## src/rtl/gtf_qpll_ctrl_pkg.sv

```systemverilog
// Shared types and constants for the QPLL0 reset controller.
// Fixed state encoding is visible on the debug port.
package gtf_qpll_ctrl_pkg;

    localparam int LOL_CNT_W = 8;
    localparam int RETRY_W   = 2;

    typedef enum logic [2:0] {
        ST_PWRDN     = 3'd0,
        ST_RESET     = 3'd1,
        ST_WAIT_LOCK = 3'd2,
        ST_STABLE    = 3'd3,
        ST_READY     = 3'd4,
        ST_FAIL      = 3'd5
    } state_t;

endpackage

```

## src/rtl/gtf_cm_bit_sync.sv

```systemverilog
// Two-flop synchroniser for one asynchronous status bit.
// Reset value is chosen per instance so the safe level is seen first.
module gtf_cm_bit_sync #(
    parameter logic RST_VAL = 1'b0
) (
    input  logic clk,
    input  logic rst,
    input  logic d,
    output logic q
);

    logic meta;

    // Two register stages, both cleared to the safe level on reset.
    always_ff @(posedge clk or posedge rst) begin
        if (rst) begin
            meta <= RST_VAL;
            q    <= RST_VAL;
        end else begin
            meta <= d;
            q    <= meta;
        end
    end

endmodule

```

## src/rtl/gtf_qpll0_reset_ctrl.sv

```systemverilog
// QPLL0 power-up / reset sequencer and lock supervisor.
// Runs on the DRP clock; every output is registered.
module gtf_qpll0_reset_ctrl
    import gtf_qpll_ctrl_pkg::*;
#(
    parameter int PD_CYCLES           = 64,
    parameter int RESET_CYCLES        = 256,
    parameter int LOCK_TIMEOUT_CYCLES = 500000,
    parameter int LOCK_STABLE_CYCLES  = 1024,
    parameter int MAX_RETRIES         = 3,
    parameter int CNT_W               = 20
) (
    input  logic                 gtf_cm_drpclk,
    input  logic                 gtf_cm_reset,
    input  logic                 req_reset,
    input  logic                 gtf_cm_qpll0lock,
    input  logic                 gtf_cm_qpll0refclklost,
    input  logic                 gtf_cm_qpll0fbclklost,
    output logic                 gtf_cm_qpll0pd,
    output logic                 gtf_cm_qpll0reset,
    output logic                 qpll0_ready,
    output logic                 qpll0_fail,
    output logic [RETRY_W-1:0]   retry_cnt,
    output logic [LOL_CNT_W-1:0] lol_cnt,
    output logic [2:0]           state_o
);

    localparam logic [CNT_W-1:0] PD_LAST = CNT_W'(PD_CYCLES - 1);
    localparam logic [CNT_W-1:0] RS_LAST = CNT_W'(RESET_CYCLES - 1);
    localparam logic [CNT_W-1:0] TO_LAST = CNT_W'(LOCK_TIMEOUT_CYCLES - 1);
    localparam logic [CNT_W-1:0] SB_LAST = CNT_W'(LOCK_STABLE_CYCLES - 1);
    localparam logic [RETRY_W-1:0] R_MAX = RETRY_W'(MAX_RETRIES);

    logic lock_s;
    logic refl_s;
    logic fbl_s;
    logic bad;

    state_t               state;
    state_t               state_n;
    logic [CNT_W-1:0]     timer;
    logic [CNT_W-1:0]     timer_n;
    logic [RETRY_W-1:0]   retry_n;
    logic [LOL_CNT_W-1:0] lol_n;
    logic                 pd_d;
    logic                 qrst_d;
    logic                 ready_d;
    logic                 fail_d;

    gtf_cm_bit_sync #(.RST_VAL(1'b0)) u_sync_lock (
        .clk (gtf_cm_drpclk),
        .rst (gtf_cm_reset),
        .d   (gtf_cm_qpll0lock),
        .q   (lock_s)
    );

    gtf_cm_bit_sync #(.RST_VAL(1'b1)) u_sync_refl (
        .clk (gtf_cm_drpclk),
        .rst (gtf_cm_reset),
        .d   (gtf_cm_qpll0refclklost),
        .q   (refl_s)
    );

    gtf_cm_bit_sync #(.RST_VAL(1'b1)) u_sync_fbl (
        .clk (gtf_cm_drpclk),
        .rst (gtf_cm_reset),
        .d   (gtf_cm_qpll0fbclklost),
        .q   (fbl_s)
    );

    assign bad     = !lock_s || refl_s || fbl_s;
    assign state_o = state;

    // Next state, counters and the outputs that belong to the next state.
    always_comb begin
        state_n = state;
        retry_n = retry_cnt;
        lol_n   = lol_cnt;
        if (req_reset) begin
            state_n = ST_PWRDN;
            retry_n = '0;
        end else begin
            case (state)
                ST_PWRDN: begin
                    if (timer == PD_LAST) state_n = ST_RESET;
                end
                ST_RESET: begin
                    if (timer == RS_LAST) state_n = ST_WAIT_LOCK;
                end
                ST_WAIT_LOCK: begin
                    if (!bad) begin
                        state_n = ST_STABLE;
                    end else if (timer == TO_LAST) begin
                        if (retry_cnt == R_MAX) begin
                            state_n = ST_FAIL;
                        end else begin
                            retry_n = retry_cnt + 1'b1;
                            state_n = ST_RESET;
                        end
                    end
                end
                ST_STABLE: begin
                    if (bad) state_n = ST_WAIT_LOCK;
                    else if (timer == SB_LAST) state_n = ST_READY;
                end
                ST_READY: begin
                    if (bad) begin
                        if (lol_cnt != '1) lol_n = lol_cnt + 1'b1;
                        retry_n = '0;
                        state_n = ST_RESET;
                    end
                end
                ST_FAIL: begin
                    state_n = ST_FAIL;
                end
                default: state_n = ST_PWRDN;
            endcase
        end
        if (req_reset || (state_n != state)) timer_n = '0;
        else timer_n = timer + 1'b1;
        pd_d    = (state_n == ST_PWRDN) || (state_n == ST_FAIL);
        qrst_d  = pd_d || (state_n == ST_RESET);
        ready_d = (state_n == ST_READY);
        fail_d  = (state_n == ST_FAIL);
    end

    // State, timer, counters and registered outputs.
    always_ff @(posedge gtf_cm_drpclk or posedge gtf_cm_reset) begin
        if (gtf_cm_reset) begin
            state             <= ST_PWRDN;
            timer             <= '0;
            retry_cnt         <= '0;
            lol_cnt           <= '0;
            gtf_cm_qpll0pd    <= 1'b1;
            gtf_cm_qpll0reset <= 1'b1;
            qpll0_ready       <= 1'b0;
            qpll0_fail        <= 1'b0;
        end else begin
            state             <= state_n;
            timer             <= timer_n;
            retry_cnt         <= retry_n;
            lol_cnt           <= lol_n;
            gtf_cm_qpll0pd    <= pd_d;
            gtf_cm_qpll0reset <= qrst_d;
            qpll0_ready       <= ready_d;
            qpll0_fail        <= fail_d;
        end
    end

endmodule

```

## config.mk

```make
export PLATFORM = ihp-sg13g2
export DESIGN_NAME = gtf_qpll0_reset_ctrl
export DESIGN_NICKNAME = d
export VERILOG_FILES = /design/src/rtl/gtf_qpll_ctrl_pkg.sv /design/src/rtl/gtf_cm_bit_sync.sv /design/src/rtl/gtf_qpll0_reset_ctrl.sv
export SDC_FILE = /design/constraint.sdc
export NUM_CORES = 1
export LEC_CHECK = 0
export ABC_AREA = 1
export ABC_CLOCK_PERIOD_IN_PS = 2400
export BUFFER_PORTS_ARGS = -buffer_cell sg13g2_buf_2
export CAP_MARGIN = 10
export CORE_MARGIN = 20
export CORE_UTILIZATION = 50
export CTS_BUF_LIST = sg13g2_buf_4
export CTS_CLUSTER_SIZE = 4
export DETAILED_ROUTE_END_ITERATION = 12
export GPL_TIMING_DRIVEN = 1
export PLACE_DENSITY = 0.76
export SYNTH_ARGS = -nofsm -noshare
export SYNTH_HDL_FRONTEND = slang
export SYNTH_SLANG_ARGS = --single-unit
```

## constraint.sdc

```tcl
create_clock -name gtf_cm_drpclk -period 2.4 [get_ports gtf_cm_drpclk]
set_input_delay 0.48 -clock gtf_cm_drpclk [delete_from_list [all_inputs] [get_ports gtf_cm_drpclk]]
set_output_delay 0.48 -clock gtf_cm_drpclk [all_outputs]
set_load 0.05 [all_outputs]
```

=== Word-level counts from Yosys, hierarchy flattened ===
Cells that the tools add are included.

* Bits in registers: 43
* Output and inout port bits: 17
* Word-level logic and storage cells: 65

* $add $sub $neg: 3
* Equal/unequal tests: 19
* Mux-type cells: 17
* Bitwise logic cells: 1
* Reduce and logical (&&, ||, !) cells: 11

{| class="wikitable"
|+ Operator list
! kind !! count
|-
| two-way mux 3 bit || 9
|-
| adder 20 x 1 -> 20 bit, second input constant || 1
|-
| equality test 20 x 10 -> 1 bit, second input constant || 1
|-
| equality test 20 x 19 -> 1 bit, second input constant || 1
|-
| equality test 20 x 6 -> 1 bit, second input constant || 1
|-
| equality test 20 x 8 -> 1 bit, second input constant || 1
|-
| two-way mux 20 bit || 1
|-
| one-hot mux 3 bit (6 select lines) || 1
|-
| equality test 3 bit, second input constant || 4
|-
| inequality test 3 bit, second input constant || 4
|-
| two-way mux 2 bit || 5
|-
| adder 8 x 1 -> 8 bit, second input constant || 1
|-
| inequality test 8 bit, second input constant || 1
|-
| equality test 3 x 1 -> 1 bit, second input constant || 2
|-
| equality test 3 x 2 -> 1 bit, second input constant || 2
|-
| zero test 3 bit || 2
|-
| logical OR 1 bit || 5
|-
| AND reduction 5 bit || 1
|-
| one-hot mux 2 bit (2 select lines) || 1
|-
| AND reduction 4 bit || 1
|-
| inequality test 3 bit || 1
|-
| nonzero test 3 bit || 1
|-
| adder 2 x 1 -> 2 bit, second input constant || 1
|-
| equality test 2 bit, second input constant || 1
|-
| other kinds (2) || 2
|}

=== Logic depth before layout (Yosys ltp) ===
Gate-level depths: netlist (run 1).

* Word-level depth: 9
* Depth in mapped cells: 15
* Gate-level depth less buffers: 14

=== Modules after synthesis ===
A second synthesis (run 1) with hierarchy kept.

* Cell total of the unflattened synthesis: 251
* Area total of the unflattened synthesis: 3,862.8 um^2

{| class="wikitable"
|+ By module, submodules not included
! module !! instances !! cells an instance !! area each (um^2)
|-
| gtf_qpll0_reset_ctrl || 1 || 238 || 3,518.1
|-
| gtf_cm_bit_sync at u_sync_fbl ... || 2 || 5 || 119.8
|-
| gtf_cm_bit_sync at u_sync_lock || 1 || 3 || 105.2
|}

=== Worst setup path after synthesis (run 1) ===
No wires, ideal clock.

* Path kind: register to register
* From: reg timer[0]
* To: reg timer[19]
* Library setup time: 0.119 ns
* Arrival: 1.535 ns
* Path slack: 0.746 ns
* Cell stages (with the launch flop): 10
* Buffers on the path: 0
* Clock period less this slack: 1.654 ns
* Path through: dfrbpq_1 > nand3_1 > nor3_2 > nand4_1 > nor3_2 > nand4_1 > nor3_2 > nand3_1 > nand2b_2 > nor2b_2

* Longest elaborated chain between the ends: 8
* Elaborated cells on any way between the ends: 16
* Those cells by class: add/sub: 1; eq/ne: 5; mux: 9; reduce/logical: 1

{| class="wikitable"
|+ RTL lines
! what !! line !! RTL
|-
| start, declared || gtf_qpll0_reset_ctrl.sv:41 || <nowiki>logic [CNT_W-1:0] timer;</nowiki>
|-
| start signal, assigned || gtf_qpll0_reset_ctrl.sv:140 || <nowiki>timer <= timer_n;</nowiki>
|-
| equality test 20 x 10 -> 1 bit or equality test 20 x 19 -> 1 bit (tied branches) || gtf_qpll0_reset_ctrl.sv:104, gtf_qpll0_reset_ctrl.sv:93 ||
|-
| two-way mux 3 bit, on equally long branches || gtf_qpll0_reset_ctrl.sv:104, gtf_qpll0_reset_ctrl.sv:93 ||
|-
| two-way mux 3 bit, on equally long branches || gtf_qpll0_reset_ctrl.sv:103, gtf_qpll0_reset_ctrl.sv:91 ||
|-
| one-hot mux 3 bit (6 select lines) || gtf_qpll0_reset_ctrl.sv:83 || <nowiki>case (state)</nowiki>
|-
| two-way mux 3 bit || gtf_qpll0_reset_ctrl.sv:79 || <nowiki>if (req_reset) begin</nowiki>
|-
| inequality test 3 bit || gtf_qpll0_reset_ctrl.sv:119 || <nowiki>if (req_reset || (state_n != state)) timer_n = '0;</nowiki>
|-
| logical OR 1 bit || gtf_qpll0_reset_ctrl.sv:119 ||
|-
| two-way mux 20 bit (*) || gtf_qpll0_reset_ctrl.sv:119 ||
|-
| via timer_n[19] || gtf_qpll0_reset_ctrl.sv:42 || <nowiki>logic [CNT_W-1:0] timer_n;</nowiki>
|}

The timed path passes the listed nets; every way through them passes the cells marked *.
A chain may end at the register's enable or synchronous reset.

=== Worst setup path after layout (run 1) ===
* From: reg timer[0]
* To: reg timer[15]

The elaborated chain is that of the path after synthesis.

==> PnR_summary.wiki, run 1 <==
{| class="wikitable"
! Metric !! Value
|-
| Gpl congestion || about 0.48
|-
| N_diodes || 0
|-
| Instance count along the most critical hold path || 0
|-
| Worst reg2reg setup slack || ~0.40 ns
|-
| Share of the clock period used by the worst path || 83.3%
|-
| Highest-count cells in the layout ignoring fill and taps || sg13g2_dfrbpq_1 (43), sg13g2_inv_1 (41), sg13g2_nor2_1 (33), sg13g2_nand2_1 (23), sg13g2_buf_2 (22)
|-
| Wire length of the first global-routing pass || 9430 um
|-
| Total count of max-transition violations in the final report || 0
|-
| Summed negative setup slack over all endpoints || 0 ns
|-
| Total via count after detailed routing || between 1500 and 2000
|-
| Area of the die || about 0.016 mm2
|-
| Most frequent standard cell in the layout excluding fill and tap cells || sg13g2_dfrbpq_1
|-
| Type of destination of the critical path || register
|-
| Seq/Total Area, Yosys || 56.8%
|-
| Worst-path fanout max || 8
|-
| Iter 0 DRT Violations || 64
|-
| Signal arrival time at the worst endpoint || ~2.1 ns
|-
| Fraction of post-synthesis cell area in the top cell type by area || 56.8%
|-
| Syn_nets || 237
|-
| Worst setup path startpoint || timer[0]
|-
| Total of cells resized after clock tree synthesis || 0
|-
| Overall routed net length || ~5500 um
|-
| Highest attainable clock frequency || 0.500 GHz
|-
| Number of distinct standard cells referenced by the synthesized netlist || 23
|-
| Post-Synthesis Cells || approximately 230
|-
| TritonCTS Sinks || 43
|-
| Combined area of all synthesized cells || ~0.0037 mm2
|-
| Post-detailed-route via-to-cell ratio || approximately 5.7
|-
| Area taken by flip-flops and latches || 0.00211 mm2
|-
| Worst slew margin relative to its limit || 88.0%
|-
| Total count of hold-check failures in the final report || 0
|-
| GRT Overall Usage || 5.20%
|-
| Worst EP required || 2.49 ns
|-
| Area added between synthesis and finish || 10.8%
|-
| Setup crit start kind || register
|-
| Share of final-layout standard cells stronger than drive strength 1 || 13.9%
|-
| Reported max-cap violation count || 0
|-
| Hold Path Sink || u_sync_refl.q
|-
| Wire length per cell after detailed routing || 20.0 um
|-
| Cell type with the largest total area after synthesis || sg13g2_dfrbpq_1
|-
| Power per unit of standard cell area || 326 mW/mm2
|-
| Total half-perimeter wirelength after legalization and detailed placement || roughly 4100 um
|-
| Area taken by multi-input logic gates || 0.00138 mm2
|-
| Remaining DRCs || 0
|-
| Starting density of the core || 51.9%
|-
| Routed length on Metal4 || 74 um
|-
| Number of primary I/O pins || 23
|-
| Detailed-routing iteration count for the pre-antenna-repair pass || 4
|-
| Unrepaired setup endpoints after global routing || false
|-
| Core area || 0.00715 mm2
|-
| Largest voltage drop on the vdd net || 2.08 mV
|-
| Worst r2r dst || timer[15]
|-
| Post-Synthesis Mean Instance Area || about 16 um2
|-
| Shortest period the worst path allows || 2.00 ns
|-
| Post-route clock skew || 0.00531 ns
|-
| Nets || 277
|-
| FF+latch count, synth || 43
|-
| Root buf cell || sg13g2_buf_4
|-
| Post-route core utilization || 57.5%
|-
| Pins over their fanout limit || 0
|-
| Clock tree from TritonCTS || built
|-
| Worst-path clk slew || 0.05 ns
|-
| Number of nets with antenna violations after routing || 0
|-
| Number of global-route vias before repair || 1663
|-
| Number of buffers on the longest clock path || 2
|-
| WL Metal3 || 2290 um
|-
| Overall power || approximately 1.3 mW
|-
| Hold Buf Count CTS || 0
|-
| Cell leakage power || 208 nW
|-
| Leftover overflow at the end of global routing || 0
|-
| Hold Crit Start || u_sync_refl.meta
|-
| Die width || ~130 um
|-
| Dominant cells by area after synthesis || sg13g2_dfrbpq_1 (57%), sg13g2_nor2_1 (6.5%), sg13g2_inv_1 (5.3%), sg13g2_nand2_1 (4.5%), sg13g2_nand3_1 (4.4%)
|-
| Number of antenna violations at the first check in global routing || 0
|-
| Wire length on Metal2 || 3120 um
|-
| DIE HEIGHT || roughly 130 um
|-
| Path class of the lowest-slack min-delay path || register to register
|-
| FP Rows || 22
|-
| Worst reg2reg startpoint || timer[0]
|-
| Number of setup violations in the final report || 0
|-
| Port Buf Inserts || 22
|-
| Critical Setup Path Class || register to register
|-
| CTS Buf Count || 9
|-
| Yosys warning total || 1
|-
| Worst-case reg-to-reg path depth || 12
|-
| Maximum number of pins on one net before global-route repair || 9
|-
| Measured slew at the worst slew-check pin || 0.300 ns
|-
| H-tree levels || 3
|-
| Clock latency on the worst-skew pair || around 0.23 ns
|-
| Post-CTS Repair Setup Buffers || 0
|-
| Number of inserted filler cells in the final layout || a little under 400
|-
| Outcome || complete, no violations
|-
| Number of tapcells || 0
|}
[worst max path at each step]
stage / end / slack [ns] / depth (start not counted)
3_3_place_gp: timer[2] / 0.47 / 12
2_1_floorplan: timer[19] / 0.75 / 9
3_5_place_dp: timer[15] / 0.38 / 12
4_1_cts: timer[15] / 0.36 / 12
5_1_grt: timer[2] / 0.15 / 12
6_report: timer[15] / 0.40 / 12
[synth_stat cells, drive strengths merged]
library cell   n
dfrbpq        43
inv           37
nor2          34
nand2         23
nand3         18
nor3          18
a21oi         15
xnor2          9
nor2b          6
and2           5
o21ai          5
nand4          4
xor2           4
nand2b         3
nor4           3
a22oi          2
a21o           1
buf            1
[flip-flops by register name, indices dropped and copies added (netlist names)]
signal,cells
gtf_cm_qpll0pd,1
u_sync_lock.meta,1
qpll0_ready,1
u_sync_refl.meta,1
u_sync_refl.q,1
u_sync_fbl.q,1
u_sync_lock.q,1
gtf_cm_qpll0reset,1
state_o,3
u_sync_fbl.meta,1
timer,20
qpll0_fail,1
lol_cnt,8
retry_cnt,2
[cell families after synthesis]
logic type	after synthesis	share of synthesized area (%)
simple gates	114	26.4
flops	43	56.8
buf+inv	38	5.87
compound gates	23	5.82
xor+xnor	13	5.09
[metrics by stage]
step                setup WS [ns]  instance area, um2  hold WS, ns  cells
floorplan                   0.746                3710        0.184    231
global placement            0.470                3950        0.184    260
detailed placement          0.379                3950        0.184    260
CTS                         0.356                4110        0.196    274
global route                0.152                4110        0.199    274
finish                      0.401                4110        0.195    274
[metal layers]
| metal | global-route usage, % | up-vias | part of all wire (%) |
|---|---|---|---|
| Metal1 | - | 859 | - |
| Metal2 | 13.9 | 696 | 57 |
| Metal3 | 7.68 | 13 | 42 |
| Metal4 | 0 | 0 | 1.3 |
| Metal5 | 0 | - | 0 |
[where the power goes]
group / switching [mW] / internal, mW
Sequential: 0.00658 / 0.978
Combinational: 0.0336 / 0.0144
Clock: 0.163 / 0.144
Total: 0.203 / 1.14
[worst max-delay path, cell delays in order (launching register included)]
cell	delay (ns)
sg13g2_dfrbpq_1	0.22
sg13g2_nand3_1	0.17
sg13g2_nor3_2	0.15
sg13g2_nand4_1	0.30
sg13g2_nor2_1	0.19
sg13g2_nand3_1	0.11
sg13g2_nand2_1	0.07
sg13g2_nand2_1	0.10
sg13g2_xnor2_1	0.13
sg13g2_nor2_2	0.10
sg13g2_inv_2	0.06
sg13g2_buf_1	0.15
sg13g2_nor3_1	0.11
[area by class of cell]
type	instances	area share (%)
Multi-Input combinational cell	150	33.7
Timing Repair Buffer	30	6.27
Clock buffer	9	3.18
Sequential cell	43	51.3
Inverter	37	4.95
Clock inverter	5	0.663
(Power assumes the default switching activity.)
==> run 2, diff against run 1 <==
--- a/config.mk
+++ b/config.mk
@@ -6,7 +6,7 @@
 export NUM_CORES = 1
 export LEC_CHECK = 0
 export ABC_AREA = 1
-export ABC_CLOCK_PERIOD_IN_PS = 2400
+export ABC_CLOCK_PERIOD_IN_PS = 2100
 export BUFFER_PORTS_ARGS = -buffer_cell sg13g2_buf_2
 export CAP_MARGIN = 10
 export CORE_MARGIN = 20
==> constraint.sdc (replaced) <==
create_clock -name gtf_cm_drpclk -period 2.1 [get_ports gtf_cm_drpclk]
set_input_delay 0.42 -clock gtf_cm_drpclk [delete_from_list [all_inputs] [get_ports gtf_cm_drpclk]]
set_output_delay 0.42 -clock gtf_cm_drpclk [all_outputs]
set_load 0.05 [all_outputs]
==> run 2 against run 1 <==
Compared with the run above: critical path depth unchanged; critical endpoint is now timer[5]; highest routed layer unchanged; cell count up 1.8%; first-iteration DRC count down 42%; critical path type unchanged; clock skew down 0.0022 ns; sequential share of layout area down 0.45 points; worst setup slack worse by 0.10 ns.
==> PnR_summary.wiki, run 2 (same netlist as run 1, synthesis figures left out) <==
{| class="wikitable"
! Metric !! Value
|-
| Area of the die || 0.0159 mm2
|-
| Type of destination of the critical path || register
|-
| CTS Buf Count || 9
|-
| Starting density of the core || 51.9%
|-
| Worst-case reg-to-reg path depth || 12
|-
| Port Buf Inserts || 22
|-
| Switching share of total power || approximately 15%
|-
| Share of power burned in combinational logic || 3.6%
|-
| Power per unit of standard cell area || 367 mW/mm2
|-
| Worst r2r dst || timer[5]
|-
| Internal power || 1.30 mW
|-
| Number of antenna violations at the first check in global routing || 0
|-
| N_diodes || 0
|-
| Worst slew margin relative to its limit || 89.3%
|-
| Pins over their fanout limit || 0
|-
| TritonCTS Sinks || 43
|-
| Outcome || complete, no violations
|-
| Gpl congestion || 0.482
|-
| Worst reg2reg setup slack || just under 0.3 ns
|-
| Shortest period the worst path allows || 1.80 ns
|-
| DIE HEIGHT || 126 um
|-
| Clock tree from TritonCTS || built
|-
| Number of tapcells || 0
|-
| Most flop-heavy register || timer
|-
| Signal arrival time at the worst endpoint || 1.89 ns
|-
| Area added between synthesis and finish || 11.8%
|-
| Share of final-layout standard cells stronger than drive strength 1 || 13.6%
|-
| Overall power || 1.52 mW
|-
| Worst setup path startpoint || timer[0]
|-
| Total count of hold-check failures in the final report || 0
|-
| Root buf cell || sg13g2_buf_4
|-
| Total of cells resized after clock tree synthesis || 0
|-
| Maximum single-stage delay on the critical path || approximately 0.22 ns
|-
| Worst EP required || 2.19 ns
|-
| Number of buffers on the longest clock path || 2
|-
| Setup crit start kind || register
|-
| Hold Buf Count CTS || 0
|-
| Critical Setup Path Class || register to register
|-
| Leftover overflow at the end of global routing || 0
|-
| Nets || 282
|-
| Worst-path fanout max || 8
|-
| Remaining DRCs || 0
|-
| Measured slew at the worst slew-check pin || 0.269 ns
|-
| Wire length of the first global-routing pass || approximately 8900 um
|-
| GRT Overall Usage || between 4 and 5%
|-
| Total half-perimeter wirelength after legalization and detailed placement || 4120 um
|-
| Core area || 0.00715 mm2
|-
| Detailed-routing iteration count for the pre-antenna-repair pass || 4
|-
| Number of global-route vias before repair || 1645
|-
| Post-CTS Repair Setup Buffers || 0
|-
| Post-detailed-route via-to-cell ratio || 5.48
|-
| Number of inserted filler cells in the final layout || 402
|-
| Number of nets with antenna violations after routing || 0
|-
| Post-route clock skew || 0.00314 ns
|-
| Total via count after detailed routing || between 1500 and 2000
|-
| Area taken by multi-input logic gates || 0.00138 mm2
|-
| Largest voltage drop on the vdd net || 4.63 mV
|-
| Clock network power share || 22.3%
|-
| Highest-count cells in the layout ignoring fill and taps || sg13g2_dfrbpq_1 (43), sg13g2_inv_1 (41), sg13g2_nor2_1 (33), sg13g2_nand2_1 (23), sg13g2_buf_2 (22)
|-
| Cell leakage power || ~200 nW
|-
| Die width || 126 um
|-
| Max FFs per register || 20
|-
| Reported max-cap violation count || 0
|-
| Summed negative setup slack over all endpoints || 0 ns
|-
| Number of setup violations in the final report || 0
|-
| Iter 0 DRT Violations || 37
|-
| Worst reg2reg startpoint || timer[0]
|-
| Wire length per cell after detailed routing || 18.8 um
|-
| Highest attainable clock frequency || 0.554 GHz
|-
| Maximum number of pins on one net before global-route repair || 9
|-
| Cell-by-cell listing of the critical path || nand3_1, nor3_2, nand4_1, nor2_1, nand3_1, nand2_1, nand2_1, xnor2_1, nor2_2, inv_2, buf_1, nor3_1
|-
| Overall routed net length || approximately 5200 um
|-
| Worst-path clk slew || 0.04 ns
|-
| Path class of the lowest-slack min-delay path || register to register
|-
| Sequential fraction of design power || 74.0%
|-
| Share of the clock period used by the worst path || 85.9%
|-
| Most frequent standard cell in the layout excluding fill and tap cells || sg13g2_dfrbpq_1
|-
| Net Switching || 0.221 mW
|-
| Hold Crit Start || u_sync_lock.meta
|-
| Total count of max-transition violations in the final report || 0
|-
| CP max-delay cell || sg13g2_dfrbpq_1
|-
| FP Rows || 22
|-
| Clock latency on the worst-skew pair || 0.23 ns
|-
| Number of primary I/O pins || 23
|-
| Area taken by flip-flops and latches || about 0.0021 mm2
|-
| Worst Setup EP || timer[5]
|-
| H-tree levels || 3
|-
| Unrepaired setup endpoints after global routing || false
|}
[run 2: how the worst min path moves through the flow]
stage,cells past startpoint,endpoint,slack (ns)
2_1_floorplan,0,u_sync_fbl.q,0.18
3_3_place_gp,0,u_sync_lock.q,0.18
6_report,0,u_sync_lock.q,0.19
3_5_place_dp,0,u_sync_lock.q,0.18
5_1_grt,0,u_sync_refl.q,0.20
4_1_cts,0,u_sync_lock.q,0.20
[run 2: metrics by stage]
stage	worst slack, ns	area (um2)	hold slack (ns)	std cells	utilization, %
3_3_place_gp	0.398	3990	0.184	265	55.8
4_1_cts	0.281	4140	0.197	279	58.0
2_1_floorplan	0.446	3710	0.184	231	-
3_5_place_dp	0.339	3990	0.184	265	55.8
5_1_grt	0.0751	4140	0.205	279	58.0
6_report	0.296	4140	0.195	279	58.0
[run 2: area by class of cell]
| type | count | share of cell area (%) |
|---|---|---|
| Clock buffer | 9 | 3.15 |
| Clock inverter | 5 | 0.657 |
| Inverter | 37 | 4.90 |
| Multi-Input combinational cell | 150 | 33.4 |
| Sequential cell | 43 | 50.8 |
| Timing Repair Buffer | 35 | 7.09 |
[run 2: layer usage]
| metal | track usage [%] | wire, um | share of wire, % |
|---|---|---|---|
| Metal5 | 0 | 0 | 0 |
| Metal4 | 0 | 46 | 0.88 |
| Metal3 | 7.84 | 2200 | 42 |
| Metal2 | 12.5 | 3010 | 57 |
[run 2: power groups by stage]
stage | Clock (mW) | Sequential, mW | Combinational, mW
global placement | 0 | 1.14 | 0.0552
CTS | 0.349 | 1.13 | 0.0563
floorplan | 0 | 1.15 | 0.0260
global route | 0.375 | 1.13 | 0.0609
finish | 0.340 | 1.13 | 0.0554
detailed placement | 0 | 1.14 | 0.0562
[run 2: worst max-delay path, delay by kind of cell, from the launching register on]
kind	cells	cell delay (ns)
and+or+nand+nor	9	1.11
buffers and inverters	2	0.19
xor gates and xnor gates	1	0.13
DFF	1	0.22
==> run 3, diff against run 2 <==
==> constraint.sdc (replaced) <==
create_clock -name gtf_cm_drpclk -period 2.1 [get_ports gtf_cm_drpclk]
set_input_delay 0.315 -clock gtf_cm_drpclk [delete_from_list [all_inputs] [get_ports gtf_cm_drpclk]]
set_output_delay 0.315 -clock gtf_cm_drpclk [all_outputs]
set_load 0.05 [all_outputs]
==> run 3 against run 2 <==
Compared with the run above: clock power increased by 2%; via count increased by 0.98%; sequential cell count unchanged; wire length increased by 3.6%; die area unchanged; clock skew increased by 0.0036 ns; combinational power about the same; register-to-register slack improved by 0.02 ns; sequential power about the same; fmax increased by 1.4%; cell area decreased by 0.18%; largest cell class unchanged; highest routed layer unchanged.
==> PnR_summary.wiki, run 3 (same netlist as run 1, synthesis figures left out) <==
{| class="wikitable"
! Metric !! Value
|-
| Starting density of the core || between 50% and 60%
|-
| Most frequent standard cell in the layout excluding fill and tap cells || sg13g2_dfrbpq_1
|-
| Worst EP required || 2.19 ns
|-
| Number of setup violations in the final report || 0
|-
| Post-route core utilization || between 50 and 60%
|-
| Cell-by-cell listing of the critical path || nand3_1, nor3_2, nand4_1, nor2_1, nand3_1, nand2_1, nand2_1, xnor2_1, nor2_2, inv_2, buf_1, nor3_1
|-
| Post-CTS Repair Setup Buffers || 0
|-
| Type of destination of the critical path || register
|-
| Number of buffers on the longest clock path || 2
|-
| Cell leakage power || just over 200 nW
|-
| Most flop-heavy register || timer
|-
| Highest attainable clock frequency || 0.562 GHz
|-
| Maximum number of pins on one net before global-route repair || 9
|-
| Number of inserted filler cells in the final layout || 389
|-
| Core area || 0.00715 mm2
|-
| Share of final-layout standard cells stronger than drive strength 1 || 13.7%
|-
| Port Buf Inserts || 22
|-
| N_diodes || 0
|-
| TritonCTS Sinks || 43
|-
| Number of antenna violations at the first check in global routing || 0
|-
| Worst-path clk slew || 0.04 ns
|-
| Placed Area || roughly 0.0040 mm2
|-
| Worst-path fanout max || 8
|-
| Highest-count cells in the layout ignoring fill and taps || sg13g2_dfrbpq_1 (43), sg13g2_inv_1 (41), sg13g2_nor2_1 (33), sg13g2_nand2_1 (23), sg13g2_buf_2 (22)
|-
| H-tree levels || 3
|-
| Post-route clock skew || 0.00678 ns
|-
| Total of cells resized after clock tree synthesis || 0
|-
| Power per unit of standard cell area || about 370 mW/mm2
|-
| Detailed-routing iteration count for the pre-antenna-repair pass || 4
|-
| Sequential fraction of design power || between 70 and 80%
|-
| Critical Setup Path Class || register to register
|-
| Clock network power share || 22.7%
|-
| Gpl congestion || 0.485
|-
| Root buf cell || sg13g2_buf_4
|-
| Share of the clock period used by the worst path || between 80% and 90%
|-
| Total half-perimeter wirelength after legalization and detailed placement || 4200 um
|-
| DIE HEIGHT || 126 um
|-
| CTS Buf Count || 9
|-
| Number of nets with antenna violations after routing || 0
|-
| Wire length of the first global-routing pass || 9060 um
|-
| Measured slew at the worst slew-check pin || 0.253 ns
|-
| Signal arrival time at the worst endpoint || ~1.9 ns
|-
| Total via count after detailed routing || 1545
|-
| Nets || 281
|-
| Number of primary I/O pins || 23
|-
| Post-route cell area || between 0.004 and 0.005 mm2
|-
| Number of global-route vias before repair || approximately 1600
|-
| Die width || 126 um
|-
| Internal power || 1.30 mW
|-
| GRT Overall Usage || under 10%
|-
| Shortest period the worst path allows || 1.78 ns
|-
| Remaining DRCs || 0
|-
| Reported max-cap violation count || 0
|-
| Total count of hold-check failures in the final report || 0
|-
| Largest voltage drop on the vdd net || 1.92 mV
|-
| Setup crit start kind || register
|-
| Area added between synthesis and finish || 11.6%
|-
| Overall routed net length || 5440 um
|-
| FP Rows || 22
|-
| Overall power || 1.53 mW
|-
| Share of power burned in combinational logic || 3.6%
|-
| Switching share of total power || 14.9%
|-
| Unrepaired setup endpoints after global routing || false
|-
| Pins over their fanout limit || 0
|-
| Net Switching || 0.228 mW
|-
| Critical path's top delay family || simple AND/OR/NAND/NOR gates
|-
| Buffers and inverters on the worst path || 2
|-
| Max FFs per register || 20
|-
| Worst slew margin relative to its limit || 89.9%
|-
| Maximum single-stage delay on the critical path || 0.22 ns
|-
| CP max-delay cell || sg13g2_dfrbpq_1
|-
| Path class of the lowest-slack min-delay path || primary input to register
|-
| Total count of max-transition violations in the final report || 0
|-
| Clock tree from TritonCTS || built
|-
| Post-detailed-route via-to-cell ratio || 5.56
|-
| Summed negative setup slack over all endpoints || 0 ns
|-
| Number of tapcells || 0
|-
| Area of the die || 0.0159 mm2
|-
| Wire length per cell after detailed routing || around 20 um
|-
| Iter 0 DRT Violations || just under 80
|-
| Leftover overflow at the end of global routing || 0
|-
| Clock latency on the worst-skew pair || about 0.23 ns
|-
| Hold Buf Count CTS || 0
|-
| Outcome || complete, no violations
|}
[run 3: path summary, 6_finish.rpt]
kind                       cells past startpoint                to  slack (ns)             start
max in group asynchronous                      4     u_sync_refl.q        1.15      gtf_cm_reset
hold / removal                                 1  u_sync_lock.meta        0.18  gtf_cm_qpll0lock
setup reg to reg                              12          timer[4]        0.32          timer[0]
setup / recovery                              12          timer[4]        0.32          timer[0]
hold reg to reg                                0      u_sync_fbl.q        0.20   u_sync_fbl.meta
min in group asynchronous                      2         timer[16]        0.44      gtf_cm_reset
[run 3: cell type report]
| type | count | area [um2] | area share [%] |
|---|---|---|---|
| Clock buffer | 9 | 131 | 3.16 |
| Inverter | 37 | 203 | 4.91 |
| Sequential cell | 43 | 2110 | 50.9 |
| Timing Repair Buffer | 34 | 287 | 6.93 |
| Multi-Input combinational cell | 150 | 1380 | 33.4 |
| Clock inverter | 5 | 27.2 | 0.658 |
[run 3: worst register-to-register path, delay by kind of cell, from the launching register on]
family,cells,stage delay (ns)
buffers and inverters,2,0.19
and+or+nand+nor,9,1.11
xor gates and xnor gates,1,0.12
DFF,1,0.22
[run 3: per-layer routing]
metal	routed length [um]	GRT usage [%]	vias to the layer above
Metal1	-	-	872
Metal2	3060	13.3	650
Metal3	2300	8.02	23
Metal4	86	0	0
Metal5	0	0	-
[run 3: power by group through the flow]
| stage | sequential [mW] | combinational [mW] | clock (mW) |
|---|---|---|---|
| after CTS | 1.12 | 0.0566 | 0.362 |
| after global placement | 1.14 | 0.0551 | 0 |
| after floorplan | 1.15 | 0.0260 | 0 |
| after global routing | 1.12 | 0.0613 | 0.393 |
| after detailed placement | 1.14 | 0.0561 | 0 |
| final | 1.13 | 0.0555 | 0.346 |
[run 3: per-stage QoR]
step / hold WS (ns) / setup WS, ns / std cells
2_1_floorplan: 0.184 / 0.446 / 231
3_3_place_gp: 0.184 / 0.405 / 264
3_5_place_dp: 0.184 / 0.336 / 264
4_1_cts: 0.160 / 0.314 / 278
5_1_grt: 0.139 / 0.107 / 278
6_report: 0.175 / 0.321 / 278
